`config.mk`:
```
export PLATFORM = ihp-sg13g2
export DESIGN_NAME = gap_pht_updater_flat
export DESIGN_NICKNAME = d
export VERILOG_FILES = /design/src/rtl/gap_pht_updater_if.sv /design/src/rtl/gap_pht_updater.sv /design/src/flat_wrapper.sv
export SDC_FILE = /design/constraint.sdc
export NUM_CORES = 1
export LEC_CHECK = 0
export BUFFER_PORTS_ARGS = -buffer_cell sg13g2_buf_2
export CAP_MARGIN = 20
export CELL_PAD_IN_SITES_DETAIL_PLACEMENT = 1
export CELL_PAD_IN_SITES_GLOBAL_PLACEMENT = 1
export CORE_MARGIN = 30
export CORE_UTILIZATION = 44
export DETAILED_ROUTE_END_ITERATION = 16
export PLACE_DENSITY = 0.86
export SLEW_MARGIN = 40
export SYNTH_ARGS = -nofsm -noshare
export SYNTH_HDL_FRONTEND = slang
export SYNTH_SLANG_ARGS = --single-unit
```
`constraint.sdc`:
```
create_clock -name clk -period 1.15 [get_ports clk]
set_input_delay 0.0575 -clock clk [delete_from_list [all_inputs] [get_ports clk]]
set_output_delay 0.0575 -clock clk [all_outputs]
set_load 0.005 [all_outputs]
```
`src/rtl/gap_pht_updater_if.sv`:
```
// Commit-to-updater channel: per-lane resolved branch outcomes plus the
// single ready that backpressures the whole commit group.
interface gap_pht_updater_if #(
  parameter int UPDATE_WIDTH = 2,
  parameter int PC_WIDTH     = 32,
  parameter int GHR_WIDTH    = 5
);
  logic [UPDATE_WIDTH-1:0]                upd_valid;
  logic [UPDATE_WIDTH-1:0][PC_WIDTH-1:0]  upd_pc;
  logic [UPDATE_WIDTH-1:0][GHR_WIDTH-1:0] upd_hist;
  logic [UPDATE_WIDTH-1:0]                upd_taken;
  logic                                   upd_ready;

  modport master (output upd_valid, upd_pc, upd_hist, upd_taken, input upd_ready);
  modport slave  (input upd_valid, upd_pc, upd_hist, upd_taken, output upd_ready);
endinterface

```
`src/rtl/gap_pht_updater.sv`:
```
// GAp PHT commit-side writer: queues resolved branches, then applies 2-bit
// saturating counter updates through a 2-stage read-modify-write.
module gap_pht_updater #(
  parameter int PHT_ENTRY_NUM = 2048,
  parameter int GHR_WIDTH     = 5,
  parameter int UPDATE_WIDTH  = 2,
  parameter int QUEUE_DEPTH   = 4,
  parameter int PC_WIDTH      = 32
) (
  input  logic                               clk,
  input  logic                               rst_n,
  gap_pht_updater_if.slave                   upd,
  output logic                               init_busy,
  output logic [$clog2(QUEUE_DEPTH):0]       queue_count,
  output logic                               pht_rd_en,
  output logic [$clog2(PHT_ENTRY_NUM)-1:0]   pht_rd_addr,
  input  logic [1:0]                         pht_rd_data,
  output logic                               pht_wr_en,
  output logic [$clog2(PHT_ENTRY_NUM)-1:0]   pht_wr_addr,
  output logic [1:0]                         pht_wr_data
);

  localparam int IDX_W   = $clog2(PHT_ENTRY_NUM);
  localparam int CNT_W   = $clog2(QUEUE_DEPTH) + 1;
  localparam int PTR_W   = (QUEUE_DEPTH > 1) ? $clog2(QUEUE_DEPTH) : 1;
  localparam int PC_LO_W = IDX_W - GHR_WIDTH;

  typedef enum logic {ST_INIT, ST_RUN} state_e;

  typedef struct packed {
    logic [IDX_W-1:0] idx;
    logic             taken;
  } entry_t;

  function automatic logic [IDX_W-1:0] make_idx(input logic [PC_WIDTH-1:0]  pc,
                                                input logic [GHR_WIDTH-1:0] hist);
    return {pc[2+PC_LO_W-1:2], hist};
  endfunction

  function automatic logic [PTR_W-1:0] ptr_inc(input logic [PTR_W-1:0] p);
    return (p == PTR_W'(QUEUE_DEPTH - 1)) ? '0 : p + 1'b1;
  endfunction

  function automatic logic [1:0] sat_update(input logic [1:0] ctr, input logic taken);
    if (taken) return (ctr == 2'b11) ? 2'b11 : ctr + 2'b01;
    else       return (ctr == 2'b00) ? 2'b00 : ctr - 2'b01;
  endfunction

  state_e           state_q,  state_d;
  logic             armed_q,  armed_d;
  logic [IDX_W-1:0] sweep_q,  sweep_d;
  logic [PTR_W-1:0] wptr_q,   wptr_d;
  logic [PTR_W-1:0] rptr_q,   rptr_d;
  logic [CNT_W-1:0] count_q,  count_d;
  entry_t           mem_q [QUEUE_DEPTH];
  entry_t           mem_d [QUEUE_DEPTH];
  logic             s2_valid_q, s2_valid_d;
  logic [IDX_W-1:0] s2_idx_q,   s2_idx_d;
  logic             s2_taken_q, s2_taken_d;
  logic             fwd_valid_q, fwd_valid_d;
  logic [IDX_W-1:0] fwd_idx_q,   fwd_idx_d;
  logic [1:0]       fwd_data_q,  fwd_data_d;

  logic [PTR_W-1:0] wp;
  logic [CNT_W-1:0] enq_n;
  logic             deq;
  logic [1:0]       base_ctr;
  logic [1:0]       new_ctr;

  // Only the index bits of the PC feed the table.
  logic unused_pc;
  assign unused_pc = ^upd.upd_pc;

  assign init_busy   = (state_q == ST_INIT);
  assign queue_count = count_q;

  // NOTE: combinational logic uses blocking '=' and assigns every output a
  // default first, so no path leaves a signal unassigned and no latch forms.
  always_comb begin
    state_d     = state_q;
    armed_d     = 1'b1;
    sweep_d     = sweep_q;
    wptr_d      = wptr_q;
    rptr_d      = rptr_q;
    count_d     = count_q;
    mem_d       = mem_q;
    s2_valid_d  = 1'b0;
    s2_idx_d    = s2_idx_q;
    s2_taken_d  = s2_taken_q;
    fwd_valid_d = 1'b0;
    fwd_idx_d   = fwd_idx_q;
    fwd_data_d  = fwd_data_q;
    wp          = wptr_q;
    enq_n       = '0;
    deq         = 1'b0;
    base_ctr    = pht_rd_data;
    new_ctr     = 2'b00;
    upd.upd_ready = 1'b0;
    pht_rd_en   = 1'b0;
    pht_rd_addr = '0;
    pht_wr_en   = 1'b0;
    pht_wr_addr = '0;
    pht_wr_data = 2'b00;

    unique case (state_q)
      ST_INIT: begin
        // armed_q delays the first sweep write until one edge after reset release.
        if (armed_q) begin
          pht_wr_en   = 1'b1;
          pht_wr_addr = sweep_q;
          pht_wr_data = 2'b01;
          sweep_d     = sweep_q + 1'b1;
          if (sweep_q == IDX_W'(PHT_ENTRY_NUM - 1)) state_d = ST_RUN;
        end
      end

      ST_RUN: begin
        upd.upd_ready = (count_q <= CNT_W'(QUEUE_DEPTH - UPDATE_WIDTH));

        // Valid lanes pack into consecutive slots, lane 0 first.
        if (upd.upd_ready) begin
          for (int i = 0; i < UPDATE_WIDTH; i++) begin
            if (upd.upd_valid[i]) begin
              mem_d[wp] = '{idx: make_idx(upd.upd_pc[i], upd.upd_hist[i]),
                            taken: upd.upd_taken[i]};
              wp    = ptr_inc(wp);
              enq_n = enq_n + 1'b1;
            end
          end
        end
        wptr_d = wp;

        // Head comes from the registered queue, so a fresh entry waits a cycle.
        if (count_q != '0) begin
          deq         = 1'b1;
          pht_rd_en   = 1'b1;
          pht_rd_addr = mem_q[rptr_q].idx;
          s2_valid_d  = 1'b1;
          s2_idx_d    = mem_q[rptr_q].idx;
          s2_taken_d  = mem_q[rptr_q].taken;
          rptr_d      = ptr_inc(rptr_q);
        end
        count_d = count_q + enq_n - CNT_W'(deq);

        // The array returns pre-write data on a same-cycle read, so the value
        // written one cycle earlier must come from the forward register.
        if (s2_valid_q) begin
          if (fwd_valid_q && (fwd_idx_q == s2_idx_q)) base_ctr = fwd_data_q;
          new_ctr     = sat_update(base_ctr, s2_taken_q);
          pht_wr_en   = 1'b1;
          pht_wr_addr = s2_idx_q;
          pht_wr_data = new_ctr;
          fwd_valid_d = 1'b1;
          fwd_idx_d   = s2_idx_q;
          fwd_data_d  = new_ctr;
        end
      end

      default: state_d = ST_INIT;
    endcase
  end

  always_ff @(posedge clk or negedge rst_n) begin
    if (!rst_n) begin
      state_q     <= ST_INIT;
      armed_q     <= 1'b0;
      sweep_q     <= '0;
      wptr_q      <= '0;
      rptr_q      <= '0;
      count_q     <= '0;
      s2_valid_q  <= 1'b0;
      s2_idx_q    <= '0;
      s2_taken_q  <= 1'b0;
      fwd_valid_q <= 1'b0;
      fwd_idx_q   <= '0;
      fwd_data_q  <= 2'b00;
    end else begin
      state_q     <= state_d;
      armed_q     <= armed_d;
      sweep_q     <= sweep_d;
      wptr_q      <= wptr_d;
      rptr_q      <= rptr_d;
      count_q     <= count_d;
      s2_valid_q  <= s2_valid_d;
      s2_idx_q    <= s2_idx_d;
      s2_taken_q  <= s2_taken_d;
      fwd_valid_q <= fwd_valid_d;
      fwd_idx_q   <= fwd_idx_d;
      fwd_data_q  <= fwd_data_d;
    end
  end

  // NOTE: queue storage is not reset; occupancy is tracked by count_q and the
  // pointers, so stale slots are never read.
  always_ff @(posedge clk) begin
    mem_q <= mem_d;
  end

endmodule

```
`src/flat_wrapper.sv`:
```
// flat-port wrapper written by rule: the top's interface ports become plain ports
module gap_pht_updater_flat 
#(
  parameter int PHT_ENTRY_NUM = 2048,
  parameter int GHR_WIDTH     = 5,
  parameter int UPDATE_WIDTH  = 2,
  parameter int QUEUE_DEPTH   = 4,
  parameter int PC_WIDTH      = 32
)
  (clk, rst_n, init_busy, queue_count, pht_rd_en, pht_rd_addr, pht_rd_data, pht_wr_en, pht_wr_addr, pht_wr_data, upd_upd_valid, upd_upd_pc, upd_upd_hist, upd_upd_taken, upd_upd_ready);
  gap_pht_updater_if #(.UPDATE_WIDTH(UPDATE_WIDTH), .PC_WIDTH(PC_WIDTH), .GHR_WIDTH(GHR_WIDTH)) upd_i ();
  input  logic clk;
  input  logic rst_n;
  output logic init_busy;
  output logic [$clog2(QUEUE_DEPTH):0] queue_count;
  output logic pht_rd_en;
  output logic [$clog2(PHT_ENTRY_NUM)-1:0] pht_rd_addr;
  input  logic [1:0] pht_rd_data;
  output logic pht_wr_en;
  output logic [$clog2(PHT_ENTRY_NUM)-1:0] pht_wr_addr;
  output logic [1:0] pht_wr_data;
  input wire logic [$bits(upd_i.upd_valid)-1:0] upd_upd_valid;
  input wire logic [$bits(upd_i.upd_pc)-1:0] upd_upd_pc;
  input wire logic [$bits(upd_i.upd_hist)-1:0] upd_upd_hist;
  input wire logic [$bits(upd_i.upd_taken)-1:0] upd_upd_taken;
  output wire logic [$bits(upd_i.upd_ready)-1:0] upd_upd_ready;
  assign upd_i.upd_valid = upd_upd_valid;
  assign upd_i.upd_pc = upd_upd_pc;
  assign upd_i.upd_hist = upd_upd_hist;
  assign upd_i.upd_taken = upd_upd_taken;
  assign upd_upd_ready = upd_i.upd_ready;
  gap_pht_updater #(.PHT_ENTRY_NUM(PHT_ENTRY_NUM), .GHR_WIDTH(GHR_WIDTH), .UPDATE_WIDTH(UPDATE_WIDTH), .QUEUE_DEPTH(QUEUE_DEPTH), .PC_WIDTH(PC_WIDTH)) u_core (.clk(clk), .rst_n(rst_n), .upd(upd_i), .init_busy(init_busy), .queue_count(queue_count), .pht_rd_en(pht_rd_en), .pht_rd_addr(pht_rd_addr), .pht_rd_data(pht_rd_data), .pht_wr_en(pht_wr_en), .pht_wr_addr(pht_wr_addr), .pht_wr_data(pht_wr_data));
endmodule
```
==> results of run 1 <==
## metal layers
layer | vias up | wire length, µm | global-route usage [%]
Metal1 | 2228 | - | -
Metal2 | 2229 | 14200 | 20.2
Metal3 | 155 | 9400 | 10.4
Metal4 | 2 | 928 | 0.0531
Metal5 | - | 4 | 0
## power groups by stage
stage                     clock [mW]  combinational (mW)  sequential (mW)
final                           3.11               0.614             4.83
after global routing            3.25               0.673             4.84
after CTS                       3.12               0.576             4.82
after detailed placement           0               0.527             4.86
after global placement             0               0.499             4.84
after floorplan                    0               0.305             4.82
## cells by family (layout without fill, tap and decap cells)
family          count (synthesis)  in the layout  share of synthesized area, %
compound gates                144            144                          16.9
simple gates                  133            133                          12.7
flops                          95             95                          52.6
buf+inv                        59            247                          5.38
xor+xnor                       27             27                          4.43
mux                            25             25                          7.84
other cells                     1             49                        0.0821
## registers in the layout (all words and copies together) (netlist names)
| register | cells |
|---|---|
| u_core.mem_q | 48 |
| u_core.s2_taken_q | 1 |
| u_core.s2_idx_q | 11 |
| u_core.fwd_valid_q | 1 |
| u_core.rptr_q | 2 |
| u_core.fwd_data_q | 2 |
| u_core.sweep_q | 11 |
| u_core.s2_valid_q | 1 |
| u_core.armed_q | 1 |
| u_core.wptr_q | 2 |
| u_core.state_q | 1 |
| u_core.fwd_idx_q | 11 |
| u_core.queue_count | 3 |
## Yosys cell counts
cell	count	area (µm²)
inv_1	16	87.1
nor2_1	6	43.5
a21o_1	26	330
nor3_2	1	16.3
xor2_1	4	58.1
buf_8	1	23.6
a21oi_1	18	163
nand2b_2	1	14.5
or3_1	3	38.1
buf_1	18	131
nand3b_1	1	12.7
nor2b_1	16	145
buf_2	17	154
nand4_1	7	76.2
inv_2	3	21.8
xnor2_1	23	334
o21ai_1	52	472
buf_4	4	58.1
nand2_1	66	479
a22oi_1	46	499
mux2_1	13	236
and2_1	7	63.5
or2_1	5	45.4
a221oi_1	2	29.0
nor3_1	4	36.3
and4_1	1	14.5
nand3_1	14	127
mux4_1	12	457
tiehi	1	7.26
dfrbpq_1	95	4650
and3_1	1	12.7
## worst register-to-register path, stage by stage (launching register included)
cell,delay [ns]
dfrbpq_2,0.19
buf_4,0.11
nand2_1,0.08
nand2_2,0.10
buf_8,0.10
inv_8,0.03
o21ai_1,0.05
buf_2,0.15
buf_4,0.13
nand2_2,0.06
o21ai_1,0.08
## worst min-delay path by stage
stage | endpoint | from | slack, ns
2_1_floorplan | u_core.armed_q$_DFF_PN0_ | rst_n | 0.15
3_3_place_gp | u_core.mem_q[32]$_DFFE_PP_ | u_core.mem_q[32]$_DFFE_PP_ | 0.27
3_5_place_dp | u_core.mem_q[28]$_DFFE_PP_ | u_core.mem_q[28]$_DFFE_PP_ | 0.28
4_1_cts | u_core.fwd_data_q[0]$_DFFE_PN0P_ | rst_n | 0.0005
5_1_grt | u_core.mem_q[38]$_DFFE_PP_ | upd_upd_hist[1] | -0.02
6_report | u_core.mem_q[25]$_DFFE_PP_ | upd_upd_hist[5] | 0.01
## timing repair
action / in CTS / in global routing
gates resized for setup: 50 / 62
endpoints found under the setup margin: 70 / 73
gates cloned: 0 / 0
hold buffers: 10 / 0
setup buffers: 37 / 26
pin swaps: 9 / 30
endpoints found under the hold margin: 12 / 0
## area by class of cell
cell class / instances / area [µm²] / area share [%]
clock buffer: 17 / 749 / 6.19
tie: 49 / 356 / 2.94
multi-input combinational: 329 / 3840 / 31.8
sequential: 95 / 4680 / 38.7
clock inverter: 1 / 5.44 / 0.0450
inverter: 19 / 136 / 1.12
timing repair buffer: 210 / 2330 / 19.3
==> run metrics, run 1 <==
status complete, but fails checks; failing checks fanout limit, setup timing; total track usage 7.38%; Slew headroom 90.1%; CP Launch Type register; worst-skew pair later-pin latency 0.30 ns; Clock Pin Slew Worst Setup and Hold Paths 0.03 ns; grt ovf 0; max incr delay on CP 0.20 ns; Die H 202 µm; required time worst endpoint 1.09 ns; Design Area, Final 0.0121 mm²; Seq/Total Area, Yosys 52.6%; global-route wire length before repair 34,600 µm; FF-to-FF End u_core.mem_q[0]$_DFFE_PP_; commonest non-fill, non-tap cell in the layout buf_2; Sw Share 17.1%; commonest non-fill, non-tap cells in the layout buf_2 (84), dfrbpq_1 (83), buf_1 (79); fmax 0.681 GHz; CTS tree done; clock group share of total power 36.3%; crit-path leading delay family simple AND/OR/NAND/NOR gates; initial core utilization 44.8%; Place WS -0.0725 ns; final core occ 61.3%; Synth Register Bits 95; drt first-iter violations 301; TritonRoute pass-1 iters 4; Unique masters post-synth 31; CTS sink count 95; # nets final 803; pins over their slew limit 0; drt wl/cell 34.1 µm; Ys Warns 1; port bufs 60; worst-path cell chain xnor2_1, nand4_1, nor3_1, buf_2, mux2_1, or2_1, buf_2; # Max-Cap Violations 0; max-fanout violation count 1; vias per cell 6.41; drt drc 0; leak pwr 495 nW; WP depth 7; area of the die 0.0407 mm²; Total Neg Setup Slack -1.61 ns; Inserted Diodes 0; crit path capture pht_wr_data[0]; Area Overhead vs Synth 36.8%; Placed Area 0.0102 mm²; GPL Wtd Cong 0.532; DIE WIDTH 202 µm; Rows 37; Num CTS Buffers 17; area of the core 0.0197 mm²; Setup crit start u_core.fwd_idx_q[1]$_DFFE_PN0P_; Critical Path AT 1.41 ns; Crit path buffers/inverters 2; cell mode on critical path buf_2; unrepaired setup endpoints after global routing true; fraction of layout cells with a size suffix above 1 26.3%; sequential share of power 56.5%; total design power 8.55 mW; TAP cells 0; largest net degree at the start of global routing 17; Setup-failing EPs final 38; DP HPWL 16,200 µm; initial antenna violation count 0; post-route insts no fill 720; pin slew with the least headroom to its limit 0.249 ns; setup ws final -0.319 ns; Period minus WS final 1.47 ns; number of global-route vias before repair 4,672; R2R Setup Slk -0.09 ns; Worst Path Max Fanout 3; Switching Power 1.46 mW; Root Buffer buf_8; final wirelength 24,500 µm; IR drop worst, VDD 7930 µV; Final Cycle Share 128%; via count 4,614; combinational group share of total power 7.2%; internal power 7.09 mW; H-tree Lvls 4; Pwr Density 707 mW/mm²; Hold Crit Class in2reg; CP max-delay cell dfrbpq_2; Synth Cell Area 0.00884 mm²; Synth Area per Inst 18.3 µm²; placed cells 632; Min-Delay Path Depth 3; worst r2r src u_core.queue_count[1]$_DFFE_PN0P_; IO Count 113; Final Hold Viols 0; worst-case clock buffer depth 2; Reg2Reg Depth 10; Min Hold Slack 0.0117 ns; kind of critical path reg2out; CP endpoint kind output port; Mapped Cells 484; fillers 1,242; ANT nets after route 0; clk_skew 0.0113 ns
Power figures use the tool's default switching activity.
==> run 2: changes to the inputs <==
--- a/config.mk
+++ b/config.mk
@@ -5,14 +5,15 @@
 export SDC_FILE = /design/constraint.sdc
 export NUM_CORES = 1
 export LEC_CHECK = 0
+export ABC_AREA = 1
 export BUFFER_PORTS_ARGS = -buffer_cell sg13g2_buf_2
 export CAP_MARGIN = 20
 export CELL_PAD_IN_SITES_DETAIL_PLACEMENT = 1
 export CELL_PAD_IN_SITES_GLOBAL_PLACEMENT = 1
 export CORE_MARGIN = 30
-export CORE_UTILIZATION = 44
+export CORE_UTILIZATION = 43
 export DETAILED_ROUTE_END_ITERATION = 16
-export PLACE_DENSITY = 0.86
+export PLACE_DENSITY = 0.87
 export SLEW_MARGIN = 40
 export SYNTH_ARGS = -nofsm -noshare
 export SYNTH_HDL_FRONTEND = slang
==> run metrics, run 2 <==
drt first-iter violations 763 (was 301); total track usage 9.22% (was 7.38%); number of global-route vias before repair 5,451 (was 4,672); Num CTS Buffers 17 (unchanged); Unique masters post-synth 27 (was 31); clk_skew 0.0149 ns (was 0.0113 ns); largest net degree at the start of global routing 17 (unchanged); CP Launch Type register (unchanged); Area Overhead vs Synth 49.9% (was 36.8%); Setup-failing EPs final 77 (was 38); fmax 0.602 GHz (was 0.681 GHz); global-route wire length before repair 42,900 µm (was 34,600 µm); area of the core 0.0208 mm² (was 0.0197 mm²); Switching Power 1.64 mW (was 1.46 mW); ranking of synthesized cells by area dfrbpq_1 (51%), o21ai_1 (12%), nand2_1 (8.8%) (was dfrbpq_1 (53%), a22oi_1 (5.6%), nand2_1 (5.4%)); DIE WIDTH 205 µm (was 202 µm); Root Buffer buf_8 (unchanged); Ys Warns 1 (unchanged); area of the die 0.0422 mm² (was 0.0407 mm²); FF+latch area 0.00470 mm² (was 0.00468 mm²); required time worst endpoint 1.09 ns (about the same); ANT nets after route 0 (unchanged); Multi-input gate area 0.00398 mm² (was 0.00384 mm²); initial antenna violation count 0 (unchanged); R2R Setup Slk -0.28 ns (was -0.09 ns); Clock Pin Slew Worst Setup and Hold Paths 0.03 ns (about the same); Synth Cell Area 0.00910 mm² (was 0.00884 mm²); internal power 6.92 mW (was 7.09 mW); fillers 1,349 (was 1,242); # nets final 970 (was 803); Inserted Diodes 0 (unchanged); Pwr Density 628 mW/mm² (was 707 mW/mm²); clock group share of total power 37.7% (was 36.3%); combinational group share of total power 8.2% (was 7.2%); sequential share of power 54.0% (was 56.5%); Setup crit start u_core.fwd_idx_q[0]$_DFFE_PN0P_ (was u_core.fwd_idx_q[1]$_DFFE_PN0P_); FF-to-FF End u_core.fwd_data_q[1]$_DFFE_PN0P_ (was u_core.mem_q[0]$_DFFE_PP_); Final Cycle Share 144% (was 128%); Period minus WS final 1.66 ns (was 1.47 ns); Synth Area per Inst 15.1 µm² (was 18.3 µm²); Place WS -0.0580 ns (was -0.0725 ns); leading area contributor after synthesis dfrbpq_1 (unchanged); DP HPWL 18,000 µm (was 16,200 µm); worst-case clock buffer depth 2 (unchanged); Post-synth top flop dfrbpq_1 (unchanged); pin slew with the least headroom to its limit 0.277 ns (was 0.249 ns); status complete, but fails checks (unchanged); Seq/Total Area, Yosys 51.2% (was 52.6%); Final Hold Viols 0 (unchanged); crit path capture pht_wr_data[1] (was pht_wr_data[0]); TAP cells 0 (unchanged); Critical Path AT 1.60 ns (was 1.41 ns); leak pwr 464 nW (was 495 nW); GPL Wtd Cong 0.539 (was 0.532); worst r2r src u_core.fwd_idx_q[0]$_DFFE_PN0P_ (was u_core.queue_count[1]$_DFFE_PN0P_); failing checks fanout limit, setup timing (unchanged); IR drop worst, VDD 11,200 µV (was 7930 µV); commonest non-fill, non-tap cell in the layout o21ai_1 (was buf_2); Mapped Cells 601 (was 484); Worst Path Max Fanout 5 (was 3); Reg2Reg Depth 12 (was 10); max reg flops 48 (unchanged); CP endpoint kind output port (unchanged); worst-skew pair later-pin latency 0.31 ns (was 0.30 ns); Rows 38 (was 37); Die H 205 µm (was 202 µm); TritonRoute pass-1 iters 5 (was 4); kind of critical path reg2out (unchanged); Hold Crit Class in2reg (unchanged); unrepaired setup endpoints after global routing true (unchanged); Post-synth top cells o21ai_1 (124), nand2_1 (110), dfrbpq_1 (95) (was dfrbpq_1 (95), nand2_1 (66), o21ai_1 (52)); port bufs 60 (unchanged); H-tree Lvls 4 (unchanged); most numerous cell in the Yosys netlist o21ai_1 (was dfrbpq_1); CTS tree done (unchanged); via count 6,114 (was 4,614); pins over their slew limit 0 (unchanged); grt ovf 0 (unchanged); Synth Register Bits 95 (unchanged); CTS sink count 95 (unchanged); Biggest register u_core.mem_q (unchanged); fraction of layout cells with a size suffix above 1 33.9% (was 26.3%); IO Count 113 (unchanged); Synth top area share 51.2% (was 52.6%); initial core utilization 43.7% (was 44.8%); commonest non-fill, non-tap cells in the layout o21ai_1 (124), buf_1 (104), buf_2 (80) (was buf_2 (84), dfrbpq_1 (83), buf_1 (79)); drt drc 0 (unchanged); final core occ 65.5% (was 61.3%); final wirelength 35,200 µm (was 24,500 µm); Sw Share 19.2% (was 17.1%); # Max-Cap Violations 0 (unchanged); setup ws final -0.512 ns (was -0.319 ns); vias per cell 6.89 (was 6.41); Slew headroom 89.0% (was 90.1%); drt wl/cell 39.7 µm (was 34.1 µm); max-fanout violation count 1 (unchanged)
run 2: power groups by stage:
| stage | clock [mW] | combinational (mW) | sequential (mW) |
|---|---|---|---|
| global route | 3.36 | 0.745 | 4.63 |
| global placement | 0 | 0.456 | 4.64 |
| floorplan | 0 | 0.275 | 4.63 |
| CTS | 3.11 | 0.538 | 4.61 |
| finish | 3.23 | 0.703 | 4.63 |
| detailed placement | 0 | 0.491 | 4.65 |
run 2: metal layers:
metal / vias up / global-route usage [%] / routed length (µm)
Metal3: 471 / 12.4 / 12700
Metal2: 3056 / 25.1 / 18700
Metal4: 11 / 0.869 / 3740
Metal1: 2576 / - / -
Metal5: - / 0 / 45
run 2: worst min path at each step:
stage,startpoint,endpoint,cells after the start
after floorplan,rst_n,u_core.armed_q$_DFF_PN0_,0
after global placement,u_core.sweep_q[10]$_DFFE_PN0P_,u_core.sweep_q[10]$_DFFE_PN0P_,1
after detailed placement,u_core.sweep_q[8]$_DFFE_PN0P_,u_core.sweep_q[8]$_DFFE_PN0P_,1
after CTS,upd_upd_taken[0],u_core.mem_q[24]$_DFFE_PP_,3
after global routing,upd_upd_taken[0],u_core.mem_q[24]$_DFFE_PP_,3
final,upd_upd_pc[37],u_core.mem_q[9]$_DFFE_PP_,3
run 2: logic make-up after synthesis:
family                 share of synthesized area [%]
XOR/XNOR                                        3.83
AND/OR/NAND/NOR                                 14.4
flip-flops                                      51.2
buffers and inverters                           8.74
other                                         0.0798
AO/OA/AOI/OAI                                   21.8
run 2: cell type report:
type / instances / share of cell area (%)
tie cells: 49 / 2.61
inverters: 79 / 3.53
repair buffers: 253 / 24.7
flip-flops and latches: 95 / 34.4
clock buffers: 17 / 5.49
clock inverters: 1 / 0.0399
multi-input cells: 393 / 29.2
run 2: per-stage QoR:
step | hold WS [ns] | instances | total power [mW] | cell area [µm²] | setup TNS, ns
2_1_floorplan | 0.155 | 649 | 4.90 | 9440 | 0
3_3_place_gp | 0.270 | 751 | 5.09 | 10400 | -0.0551
3_5_place_dp | 0.278 | 752 | 5.14 | 10400 | -0.958
4_1_cts | 0.000536 | 842 | 8.26 | 12400 | -1.23
5_1_grt | 0.00311 | 887 | 8.73 | 13600 | -14.36
6_report | 0.0128 | 887 | 8.56 | 13600 | -8.56
run 2: critical path, stage by stage (launching register included):
cell	delay, ns
dfrbpq_1	0.19
inv_2	0.06
nor2_2	0.04
nor2_1	0.10
nand2_1	0.10
nor3_2	0.18
nand2_2	0.16
nand2_2	0.06
nand3_1	0.13
nand2_1	0.09
nand2_2	0.09
inv_2	0.04
buf_2	0.07
run 2: repair_timing:
item | in CTS | in global routing
gates resized for setup | 124 | 120
pin swaps | 41 | 70
setup buffers | 65 | 55
hold endpoints to repair | 13 | 0
hold buffers | 11 | 0
gates cloned | 0 | 0
setup endpoints to repair | 80 | 83
